===== config.mk =====
export PLATFORM = ihp-sg13g2
export DESIGN_NAME = auteur_fifo_arb_ctrl
export DESIGN_NICKNAME = d
export VERILOG_FILES = /design/src/rtl/auteur_fifo_ctrl_pkg.sv /design/src/rtl/auteur_fifo.sv /design/src/rtl/auteur_rr_arb.sv /design/src/rtl/auteur_fifo_arb_ctrl.sv
export SDC_FILE = /design/constraint.sdc
export NUM_CORES = 1
export LEC_CHECK = 0
export CORE_UTILIZATION = 31
export DETAILED_ROUTE_END_ITERATION = 8
export DONT_BUFFER_PORTS = 1
export PLACE_DENSITY = 0.47
export SLEW_MARGIN = 20
export SYNTH_ARGS = -nofsm -noshare
export SYNTH_HDL_FRONTEND = slang
export SYNTH_SLANG_ARGS = --single-unit

===== constraint.sdc =====
create_clock -name clk_i -period 2.5 [get_ports clk_i]
set_clock_uncertainty 0.1 [all_clocks]
set_input_delay 0.25 -clock clk_i [delete_from_list [all_inputs] [get_ports clk_i]]
set_output_delay 0.25 -clock clk_i [all_outputs]
set_load 0.005 [all_outputs]

===== src/rtl/auteur_fifo_ctrl_pkg.sv =====
// auteur_fifo_ctrl_pkg: shared types and sizing helpers for the arbitrated FIFO controller
package auteur_fifo_ctrl_pkg;
  typedef enum logic [0:0] {RUN, DRAIN} ctrl_state_e;
  function automatic int count_w(input int depth);
    return $clog2(depth + 1);
  endfunction
endpackage


===== src/rtl/auteur_fifo.sv =====
// auteur_fifo: unchecked circular storage; the caller guarantees legal push/pop
module auteur_fifo #(
  parameter int DEPTH = 8,
  parameter type dtype = logic
) (
  input  logic clk_i,
  input  logic rst_ni,
  input  logic flush_i,
  input  logic push_i,
  input  dtype data_i,
  input  logic pop_i,
  output dtype data_o
);
  localparam int AW = $clog2(DEPTH);
  dtype mem [DEPTH];
  logic [AW-1:0] wr_q, rd_q;
  // read/write pointers wrap at DEPTH-1 so any depth works
  always_ff @(posedge clk_i or negedge rst_ni) begin
    if (!rst_ni) begin
      wr_q <= '0;
      rd_q <= '0;
    end else if (flush_i) begin
      wr_q <= '0;
      rd_q <= '0;
    end else begin
      if (push_i) wr_q <= (wr_q == AW'(DEPTH - 1)) ? '0 : wr_q + 1'b1;
      if (pop_i) rd_q <= (rd_q == AW'(DEPTH - 1)) ? '0 : rd_q + 1'b1;
    end
  end
  // storage array, written on push
  always_ff @(posedge clk_i) begin
    if (push_i) mem[wr_q] <= data_i;
  end
  assign data_o = mem[rd_q];
endmodule


===== src/rtl/auteur_rr_arb.sv =====
// auteur_rr_arb: round-robin one-hot arbiter whose only state is the priority pointer
module auteur_rr_arb #(
  parameter int NUM_REQ = 4
) (
  input  logic               clk_i,
  input  logic               rst_i,
  input  logic [NUM_REQ-1:0] req_i,
  input  logic               en_i,
  input  logic               advance_i,
  output logic [NUM_REQ-1:0] gnt_o
);
  localparam int PW = NUM_REQ > 1 ? $clog2(NUM_REQ) : 1;
  logic [PW-1:0] ptr_q, idx, nxt_ptr;
  // scan from lowest to highest priority so the nearest requester after the pointer wins
  always_comb begin
    gnt_o = '0;
    idx = '0;
    nxt_ptr = ptr_q;
    for (int i = NUM_REQ - 1; i >= 0; i--) begin
      idx = PW'((int'(ptr_q) + i) % NUM_REQ);
      if (en_i && req_i[idx]) begin
        gnt_o = '0;
        gnt_o[idx] = 1'b1;
        nxt_ptr = (idx == PW'(NUM_REQ - 1)) ? '0 : idx + 1'b1;
      end
    end
  end
  // pointer moves past the winner only when its push is accepted
  always_ff @(posedge clk_i) begin
    if (rst_i) ptr_q <= '0;
    else if (advance_i) ptr_q <= nxt_ptr;
  end
endmodule


===== src/rtl/auteur_fifo_arb_ctrl.sv =====
// auteur_fifo_arb_ctrl: round-robin producers into one FIFO with occupancy flags and drain/flush control
module auteur_fifo_arb_ctrl
  import auteur_fifo_ctrl_pkg::*;
#(
  parameter int NUM_REQ = 4,
  parameter int DEPTH = 8,
  parameter type dtype = logic,
  parameter int ALMOST_FULL = DEPTH - 2
) (
  input  logic                      clk_i,
  input  logic                      rst_i,
  input  logic                      flush_i,
  input  logic                      drain_i,
  input  logic [NUM_REQ-1:0]        req_valid_i,
  input  dtype                      req_data_i [NUM_REQ],
  output logic [NUM_REQ-1:0]        req_ready_o,
  output logic                      out_valid_o,
  output dtype                      out_data_o,
  input  logic                      out_ready_i,
  output logic [count_w(DEPTH)-1:0] count_o,
  output logic                      empty_o,
  output logic                      full_o,
  output logic                      almost_full_o,
  output logic                      drain_done_o
);
  localparam int CW = count_w(DEPTH);
  ctrl_state_e state_q;
  logic [CW-1:0] count_q;
  logic push_en, push, pop;
  dtype push_data;
  // full blocks pushes even with a concurrent pop, keeping out_ready_i off the ready path
  assign push_en = state_q == RUN && count_q < CW'(DEPTH) && !flush_i && !rst_i;
  assign push = |req_ready_o;
  assign out_valid_o = count_q != '0 && !flush_i && !rst_i;
  assign pop = out_valid_o && out_ready_i;
  assign drain_done_o = state_q == DRAIN && count_q == '0 && !flush_i && !rst_i;
  assign count_o = count_q;
  assign empty_o = count_q == '0;
  assign full_o = count_q == CW'(DEPTH);
  assign almost_full_o = count_q >= CW'(ALMOST_FULL);
  auteur_rr_arb #(.NUM_REQ(NUM_REQ)) u_arb (
    .clk_i     (clk_i),
    .rst_i     (rst_i),
    .req_i     (req_valid_i),
    .en_i      (push_en),
    .advance_i (push),
    .gnt_o     (req_ready_o)
  );
  // select the granted producer's payload
  always_comb begin
    push_data = req_data_i[0];
    for (int i = 0; i < NUM_REQ; i++) if (req_ready_o[i]) push_data = req_data_i[i];
  end
  auteur_fifo #(.DEPTH(DEPTH), .dtype(dtype)) u_fifo (
    .clk_i   (clk_i),
    .rst_ni  (1'b1),
    .flush_i (flush_i | rst_i),
    .push_i  (push),
    .data_i  (push_data),
    .pop_i   (pop),
    .data_o  (out_data_o)
  );
  // occupancy and run/drain sequencing; flush wins over drain and cancels it silently
  always_ff @(posedge clk_i) begin
    if (rst_i) begin
      count_q <= '0;
      state_q <= RUN;
    end else if (flush_i) begin
      count_q <= '0;
      state_q <= RUN;
    end else begin
      count_q <= count_q + CW'(push) - CW'(pop);
      state_q <= (state_q == RUN) ? (drain_i ? DRAIN : RUN) : (count_q == '0 ? RUN : DRAIN);
    end
  end
endmodule


==> results of run 1 <==
-- power groups by stage --
stage,clock network [mW],registers (mW),logic [mW]
2_1_floorplan,0,0.559,0.0873
3_3_place_gp,0,0.564,0.0886
3_5_place_dp,0,0.564,0.0890
4_1_cts,0.162,0.557,0.0895
5_1_grt,0.178,0.558,0.102
6_report,0.154,0.557,0.0903
-- placed cells by master, fill, tap and decap left out --
cell type,netlist,routed
mux2_1,11,11
nor3_1,8,8
inv_1,11,11
and2_1,4,4
nor2b_1,1,1
nand4_1,6,6
or2_1,4,4
nor2_1,18,18
mux4_1,3,3
a21o_1,3,3
and3_1,5,5
dlygate4sd3_1,0,1
or4_1,1,1
buf_4,2,5
nor4_1,6,6
a21oi_1,13,13
buf_1,6,5
xnor2_1,6,6
nor3_2,1,1
nand3b_1,2,2
nor4_2,2,2
or3_1,2,2
tiehi,1,24
nand2_1,8,8
o21ai_1,12,12
nand3_1,2,2
dfrbpq_1,24,24
a221oi_1,4,4
nand2b_1,8,8
-- synth_stat cells --
library cell | count | share of area (%)
dfrbpq_1 | 24 | 41
nor2_1 | 18 | 4.6
a21oi_1 | 13 | 4.1
o21ai_1 | 12 | 3.8
inv_1 | 11 | 2.1
mux2_1 | 11 | 7.0
nand2_1 | 8 | 2.0
nand2b_1 | 8 | 2.5
nor3_1 | 8 | 2.5
buf_1 | 6 | 1.5
nand4_1 | 6 | 2.3
nor4_1 | 6 | 2.3
xnor2_1 | 6 | 3.0
and3_1 | 5 | 2.2
a221oi_1 | 4 | 2.0
and2_1 | 4 | 1.3
or2_1 | 4 | 1.3
a21o_1 | 3 | 1.3
mux4_1 | 3 | 4.0
buf_2 | 2 | 0.63
buf_4 | 2 | 1.0
buf_8 | 2 | 1.7
nand3_1 | 2 | 0.63
nand3b_1 | 2 | 0.89
nor4_2 | 2 | 1.5
or3_1 | 2 | 0.89
nor2b_1 | 1 | 0.32
nor3_2 | 1 | 0.57
or4_1 | 1 | 0.51
tiehi | 1 | 0.25
-- how the worst max path moves through the flow --
stage | start | end | cells after the start
after floorplan | req_valid_i[1] | u_fifo.mem[3] | 9
after global routing | u_arb.ptr_q[0] | u_fifo.mem[3] | 7
final | u_arb.ptr_q[0] | u_fifo.mem[3] | 7
after detailed placement | flush_i | u_fifo.mem[3] | 6
after CTS | u_arb.ptr_q[0] | u_fifo.mem[3] | 7
after global placement | flush_i | u_fifo.mem[3] | 6
-- area by class of cell --
class                      count  share of cell area (%)
multi-input combinational    130                    49.0
inverter                      11                    1.99
timing repair buffer           6                    1.75
clock buffer                   5                    2.41
sequential                    24                    39.0
tie                           24                    5.78
-- per-layer routing --
layer	up-vias	GRT usage, %	share of wire, %
Metal4	0	0	1.2
Metal2	557	10.1	52
Metal5	-	0	0
Metal1	671	-	-
Metal3	21	6.59	47
-- cell families (layout without fill, tap and decap cells) --
logic type,after synthesis,after routing,synth area share [%]
compound gates,32,32,11.3
xor+xnor,6,6,3.05
buf+inv,23,22,6.92
flops,24,24,41.1
mux,14,14,11.0
other cells,1,24,0.254
simple gates,78,78,26.3
-- per-stage QoR --
stage | total power, mW | utilization (%) | instance area, um2 | hold slack, ns | cells
5_1_grt | 0.838 | 33.4 | 3010 | 0.0927 | 200
4_1_cts | 0.809 | 33.2 | 3000 | 0.000207 | 199
6_report | 0.801 | 33.4 | 3010 | 0.0939 | 200
3_5_place_dp | 0.653 | 32.4 | 2920 | 0.211 | 194
2_1_floorplan | 0.647 | - | 3020 | 0.193 | 201
3_3_place_gp | 0.653 | 32.4 | 2920 | 0.211 | 194
-- worst register-to-register path, delay by kind of cell (launching register included) --
family                 cells  stage delay, ns
AO/OA/AOI/OAI              1            0.14
multiplexers               1            0.18
AND/OR/NAND/NOR            4            0.97
flip-flops                 1            0.26
buffers and inverters      1            0.19
==> impl_metrics.csv, run 1 <==
group,metric,value,unit
routing,finalWirelength,4860,um
critical_path,critical_path.max_fanout,8,
clocking,cts.sinks,24,
synthesis,synth_cells,178,
floorplan,num_rows,25,
flow_run,cap_violations,0,
layout,fin_nets,215,
timing,setup_ws,0.550,ns
clocking,numCtsBuffers,5,
routing,dr.pass1.iters,4,
clocking,clock_latency,0.19,ns
timing,finalCriticalPeriod,1.95,ns
layout,multi_input_area,1480,um2
critical_path,reg2reg_to,"u_fifo.mem[3]",
critical_path,crit_type,"reg -> reg",
power_and_ir_drop,p_per_area,266,nW/um2
floorplan,start_util,31.7,%
clocking,h-tree-depth,2,
power_and_ir_drop,clock_power_share,19.3,%
power_and_ir_drop,internal_power,0.663,mW
routing,via_per_inst,6.25,
floorplan,die_y,131,um
timing,slew_headroom,84.8,%
timing,slew_viol_final,0,
place,io_buffers,0,
global_routing,grt_use_total,4.06,%
timing,timing.final.setup_violations,0,
min_path,hold_path_class,"in -> reg",
min_path,hold_depth,2,
power_and_ir_drop,p_leak,385,nW
routing,avgRoutedWirePerCell,24.3,um
critical_path,r2r_cells,7,
synthesis,yosysSeqAreaShare,41.1,%
clocking,clkTransAtPathRegs,0.05,ns
timing,worstMarginPinSlew,0.381,ns
routing,drc,0,
critical_path,critPathBufInv,1,
status,run_status,"complete, no violations",
routing,detail-route-antenna-nets,0,
layout,fill_cells,597,
synthesis,syn_area_per_cell,16.1,um2
layout,syn_to_final_growth,5.40,%
timing,finalSetupTns,0,ns
critical_path,cp.required,2.47,ns
synthesis,synth_warnings,1,
clocking,post_cts.repair.setup_buffers,0,
power_and_ir_drop,p_comb_share,11.3,%
layout,seq_area,1180,um2
routing,vias,1249,
clocking,cts_buffer_depth,2,
timing,rsz0062_at_grt,"false",
layout,diodes,0,
floorplan,die_area,17200,um2
global_routing,grt_max_degree,14,
floorplan,die_w,131,um
synthesis,synth_area,2860,um2
place,pre_cts_slack,0.534,ns
global_routing,grt_pass1_vias,1256,
critical_path,r2r-start,"u_arb.ptr_q[0]",
critical_path,start_kind,"flop",
critical_path,max_stage_delay,0.34,ns
synthesis,ys_types,30,
place,dp_hpwl,3830,um
clocking,cts_tree,"done",
timing,fin_crit_sh,78.0,%
floorplan,coreArea,9030,um2
power_and_ir_drop,p_sw_share,17.3,%
min_path,whs_endpoint,"state_q",
critical_path,rrSetupSlack,0.55,ns
global_routing,antenna_found_initial,0,
clocking,cts_repair_resize_count,0,
floorplan,taps,0,
global_routing,grt_overflow,0,
global_routing,grt_pass1_wl,7890,um
timing,hold_violations,0,
power_and_ir_drop,pwr-share-seq,69.5,%
clocking,holdBufCountCts,0,
critical_path,crit_family,"simple AND/OR/NAND/NOR gates",
power_and_ir_drop,switchingPower,0.138,mW
synthesis,ys_ff_latch,24,
power_and_ir_drop,ir_drop,1.49,mV
critical_path,cp.arrival,1.92,ns
clocking,cts-root-buf,"buf_4",
routing,wl_metal3,2270,um
timing,fanout_violations,0,
routing,drt-metal2-wl,2530,um
routing,drt_iter0_drc,45,
layout,layout-drive-gt1-share,4.00,%
floorplan,pin_count,27,
place,gp_congestion,0.522,
routing,metal4_length,58,um
critical_path,end_kind,"flop",
critical_path,slowest_stage,"nor4_2",
timing,max_freq,513,MHz
critical_path,crit_chain,"buf_1 > a221oi_1 > and3_1 > nor4_2 > or2_1 > nand4_1 > mux2_1",
min_path,hp-start,"drain_i",
Note: power is estimated with default switching activity, not from simulation.
==> run 2, diff against run 1 <==
==> constraint.sdc (replaced) <==
create_clock -name clk_i -period 2.03 [get_ports clk_i]
set_clock_uncertainty 0.1 [all_clocks]
set_input_delay 0.203 -clock clk_i [delete_from_list [all_inputs] [get_ports clk_i]]
set_output_delay 0.203 -clock clk_i [all_outputs]
set_load 0.005 [all_outputs]
==> impl_metrics.csv, run 2 (synthesis results as in run 1) <==
group,metric,value,unit
global_routing,grt_pass1_wl,8230,um
timing,slew_viol_final,0,
critical_path,max_stage_delay,0.27,ns
power_and_ir_drop,switchingPower,0.170,mW
clocking,clkTransAtPathRegs,0.05,ns
layout,layout-drive-gt1-share,3.90,%
power_and_ir_drop,totalPowerFinal,0.988,mW
global_routing,grt_use_total,4.28,%
global_routing,antenna_found_initial,0,
routing,avgRoutedWirePerCell,24.6,um
routing,detail-route-antenna-nets,0,
power_and_ir_drop,p_per_area,324,nW/um2
global_routing,grt_overflow,0,
critical_path,r2r-start,"u_arb.ptr_q[0]",
flow_run,cap_violations,0,
clocking,cts_tree,"done",
place,io_buffers,0,
clocking,cts.sinks,24,
critical_path,cp.required,2.01,ns
critical_path,crit_type,"reg -> reg",
floorplan,coreArea,9030,um2
power_and_ir_drop,p_leak,378,nW
power_and_ir_drop,ir_drop,1.46,mV
clocking,post_cts.repair.setup_buffers,0,
timing,slew_headroom,88.3,%
global_routing,grt_max_degree,14,
critical_path,critical_path.max_fanout,8,
timing,hold_violations,0,
routing,vias,1291,
power_and_ir_drop,internal_power,0.818,mW
critical_path,start_kind,"flop",
floorplan,taps,0,
critical_path,cp.arrival,1.74,ns
clocking,cts-root-buf,"buf_4",
min_path,hold_path_class,"in -> reg",
clocking,numCtsBuffers,5,
routing,wl_metal3,2360,um
critical_path,reg2reg_to,"u_fifo.mem[3]",
status,run_status,"complete, no violations",
clocking,h-tree-depth,2,
layout,diodes,0,
timing,max_freq,566,MHz
floorplan,num_rows,25,
layout,syn_to_final_growth,6.67,%
critical_path,startpoint,"u_arb.ptr_q[0]",
power_and_ir_drop,clock_power_share,19.1,%
timing,finalCriticalPeriod,1.77,ns
timing,timing.final.setup_violations,0,
floorplan,die_area,17200,um2
critical_path,rrSetupSlack,0.26,ns
critical_path,end_kind,"flop",
timing,worstMarginPinSlew,0.294,ns
clocking,cts_repair_resize_count,0,
power_and_ir_drop,p_comb_share,11.4,%
routing,drt-metal2-wl,2620,um
routing,drt_iter0_drc,45,
power_and_ir_drop,pwr-share-seq,69.5,%
critical_path,slowest_stage,"dfrbpq_1",
routing,metal4_length,58,um
timing,fanout_violations,0,
global_routing,grt_pass1_vias,1356,
critical_path,r2r_cells,7,
layout,fin_nets,220,
place,gp_congestion,0.515,
timing,rsz0062_at_grt,"false",
timing,fin_crit_sh,87.1,%
floorplan,die_w,131,um
layout,final_cell_mix,"dfrbpq_1 (24), tiehi (24), nor2_1 (18)",
critical_path,crit_end,"u_fifo.mem[3]",
place,dp_hpwl,3970,um
routing,finalWirelength,5040,um
routing,drc,0,
clocking,clock_latency,0.19,ns
critical_path,crit_chain,"buf_1 > a221oi_1 > and3_1 > nor4_2 > or2_1 > nand4_1 > mux2_1",
floorplan,pin_count,27,
clocking,cts_buffer_depth,2,
timing,finalSetupTns,0,ns
power_and_ir_drop,p_sw_share,17.2,%
routing,via_per_inst,6.30,
floorplan,die_y,131,um
timing,holdWs,0.0390,ns
floorplan,start_util,31.7,%
routing,dr.pass1.iters,4,
-- run 2: cell count changes in the layout (fill, tap and decap cells not counted) --
cell,delta
buf_1,+5
-- run 2: cell type report --
cell class	instances	area, um2
Clock buffer	5	72.6
Timing Repair Buffer	11	88.9
Fill cell	613	5980
Sequential cell	24	1180
Tie cell	24	174
Multi-Input combinational cell	130	1480
Inverter	11	59.9
-- run 2: how the worst min path moves through the flow --
stage	start	endpoint	slack, ns	depth (start not counted)
2_1_floorplan	rst_i	u_arb.ptr_q[1]	0.16	1
3_5_place_dp	rst_i	u_arb.ptr_q[0]	0.17	1
4_1_cts	drain_i	state_q	0.03	2
5_1_grt	drain_i	state_q	0.03	2
3_3_place_gp	rst_i	u_arb.ptr_q[1]	0.17	1
6_report	drain_i	state_q	0.04	2
-- run 2: what timing repair did --
item,in CTS,in global routing
hold buffers,1,0
hold endpoints to repair,2,0
setup endpoints to repair,0,0
-- run 2: power groups by stage --
stage | logic, mW | clock network, mW | registers [mW]
after detailed placement | 0.112 | 0 | 0.695
final | 0.113 | 0.189 | 0.686
after global routing | 0.127 | 0.217 | 0.688
after CTS | 0.113 | 0.200 | 0.687
after floorplan | 0.107 | 0 | 0.689
after global placement | 0.111 | 0 | 0.695
-- run 2: layer usage --
layer | vias up | share of wire (%) | track usage [%]
Metal2 | 598 | 52 | 10.5
Metal4 | 0 | 1.2 | 0
Metal3 | 15 | 47 | 7.06
Metal5 | - | 0 | 0
Metal1 | 678 | - | -
-- run 2: critical path: cells and delay by family (launching register included) --
family / cells / cell delay (ns)
mux: 1 / 0.16
simple gates: 4 / 0.80
compound gates: 1 / 0.14
buf+inv: 1 / 0.18
flops: 1 / 0.27
-- run 2: per-stage QoR --
step / util [%] / area (um2) / setup slack [ns] / instances
after global routing: 33.8 / 3050 / 0.0911 / 205
after detailed placement: 32.8 / 2960 / 0.274 / 199
after CTS: 33.8 / 3050 / 0.246 / 205
final: 33.8 / 3050 / 0.263 / 205
after global placement: 32.8 / 2960 / 0.316 / 199
after floorplan: - / 3020 / 0.446 / 201
==> run 3, diff against run 2 <==
--- a/config.mk
+++ b/config.mk
@@ -12,4 +12,5 @@
 export SLEW_MARGIN = 20
 export SYNTH_ARGS = -nofsm -noshare
 export SYNTH_HDL_FRONTEND = slang
+export SYNTH_HIERARCHICAL = 1
 export SYNTH_SLANG_ARGS = --single-unit
==> impl_metrics.csv, run 3 <==
group,metric,value,unit
status,run_status,"complete, no violations",
floorplan,die_y,128,um
synthesis,synthSimpleGateAreaFrac,27.1,%
timing,max_freq,543,MHz
timing,hold_violations,0,
synthesis,synth_area_leaders,"dfrbpq_1 (39%), mux2_1 (14%), nor2_1 (6.0%), mux4_1 (5.7%), nor3_1 (3.4%)",
synthesis,synth_warnings,5,
floorplan,die_area,16300,um2
layout,top_register,"u_fifo/mem",
timing,rsz0062_at_grt,"false",
routing,detail-route-antenna-nets,0,
clocking,cts.sinks,21,
timing,slew_viol_final,0,
layout,final_util,34.9,%
place,gp_congestion,0.470,
synthesis,synth-compound-area-share,4.42,%
global_routing,antenna_found_initial,0,
layout,diodes,0,
global_routing,grt_max_degree,10,
global_routing,grt_overflow,0,
clocking,clkTransAtPathRegs,0.05,ns
routing,vias,1085,
routing,avgRoutedWirePerCell,23.4,um
floorplan,start_util,31.9,%
clocking,h-tree-depth,2,
synthesis,ys_ff_latch,21,
place,placed_cells,184,
power_and_ir_drop,p_per_area,359,nW/um2
layout,final_cells,194,
floorplan,coreArea,8360,um2
routing,via_per_inst,5.59,
routing,drc,0,
layout,largest_reg_flops,8,
clocking,numCtsBuffers,5,
critical_path,crit_type,"reg -> reg",
timing,timing.final.setup_violations,0,
routing,dr.pass1.iters,3,
timing,finalSetupTns,0,ns
power_and_ir_drop,ir_drop,1.13,mV
global_routing,grt_pass1_vias,1171,
layout,fill_cells,559,
clocking,cts-root-buf,"buf_4",
clocking,cts_buffer_depth,2,
synthesis,synthTopCellsByCount,"nor2_1 (22), dfrbpq_1 (21), mux2_1 (20)",
place,dp_hpwl,3690,um
timing,worstMarginPinSlew,0.302,ns
routing,drt_iter0_drc,45,
layout,fin_nets,206,
layout,layout_commonest_cell,"nor2_1",
synthesis,yosysTopAreaCell,"dfrbpq_1",
floorplan,die_w,128,um
synthesis,synth_comb_area_leader,"simple AND/OR/NAND/NOR gates",
global_routing,grt_use_total,4.08,%
layout,layout-drive-gt1-share,10.3,%
floorplan,num_rows,24,
synthesis,synth-xor-area-share,4.35,%
clocking,clock_latency,0.19,ns
critical_path,start_kind,"flop",
synthesis,yosysSeqAreaShare,38.6,%
synthesis,yosysTopAreaCellShare,38.6,%
synthesis,synth_cells,157,
synthesis,synthMostInstantiatedCell,"nor2_1",
synthesis,synth_area,2670,um2
flow_run,cap_violations,0,
routing,finalWirelength,4550,um
power_and_ir_drop,p_leak,346,nW
global_routing,grt_pass1_wl,7260,um
synthesis,muxShareOfSynthArea,19.3,%
timing,slew_headroom,88.0,%
layout,final_cell_mix,"nor2_1 (22), tiehi (21), mux2_1 (20), dfrbpq_1 (20), buf_1 (14)",
critical_path,cp.required,2.00,ns
floorplan,pin_count,27,
timing,fin_crit_sh,90.7,%
min_path,hold_path_class,"in -> reg",
clocking,cts_tree,"done",
synthesis,ys_types,35,
clocking,holdBufCountCts,0,
floorplan,taps,0,
critical_path,critical_path.max_fanout,8,
layout,syn_to_final_growth,9.46,%
critical_path,end_kind,"flop",
synthesis,syn_area_per_cell,17.0,um2
synthesis,synth_flop_cell,"dfrbpq_1",
timing,finalCriticalPeriod,1.84,ns
critical_path,cp.arrival,1.81,ns
timing,fanout_violations,0,
place,io_buffers,0,
[run 3: final timing paths]
path	to	start	slack, ns	depth (start not counted)
worst min-delay path	state_q	drain_i	0.05	2
worst max-delay path	count_o[3]	u_arb/ptr_q[1]	0.19	9
worst min register to register	u_fifo/mem[0]	u_fifo/mem[0]	0.22	1
worst max register to register	count_o[3]	u_arb/ptr_q[1]	0.19	9
[run 3: worst max-delay path: stages (launching register included)]
cell	delay, ns
dfrbpq_2	0.24
mux4_1	0.27
nor2_2	0.12
a221oi_1	0.11
nor3_1	0.14
or4_1	0.15
buf_1	0.16
nand4_1	0.14
mux2_1	0.15
mux2_1	0.13
[run 3: area by class of cell]
class                      instances  area [um2]  area share (%)
clock inverter                     3        16.3           0.559
multi-input combinational        120        1480            50.7
clock buffer                       5        72.6            2.49
tie                               21         152            5.22
sequential                        21        1030            35.3
timing repair buffer              15         116            3.98
inverter                           9        50.8            1.74
[run 3: repair_timing]
action / CTS / global route
setup buffers: 0 / 2
pin swaps: 0 / 2
endpoints found under the hold margin: 0 / 0
setup endpoints to repair: 1 / 11
resized for setup: 1 / 1
[run 3: routing by layer]
metal / wire length [um] / global-route usage [%]
Metal5: 0 / 0
Metal4: 7 / 0
Metal3: 2030 / 6.29
Metal2: 2510 / 10.5
[run 3: cells by family after synthesis]
kind of cell	after synthesis
muxes	24
xor gates and xnor gates	8
AOI/OAI and AO/OA	12
other	3
and+or+nand+nor	76
buffers and inverters	13
DFF	21
[run 3: per-stage QoR]
stage / hold slack, ns / cell area [um2] / worst slack [ns] / power (mW)
global placement: 0.212 / 2800 / 0.117 / 0.852
floorplan: 0.198 / 2800 / 0.187 / 0.829
finish: 0.0483 / 2920 / 0.190 / 1.05
detailed placement: 0.211 / 2800 / 0.0173 / 0.856
global route: 0.0539 / 2920 / 0.0358 / 1.10
CTS: 0.0403 / 2900 / 0.0521 / 1.05
[run 3: power by group]
group	internal [mW]	switching, mW
sequential	0.608	0.0263
combinational	0.119	0.103
clock	0.0953	0.0970
total	0.822	0.227
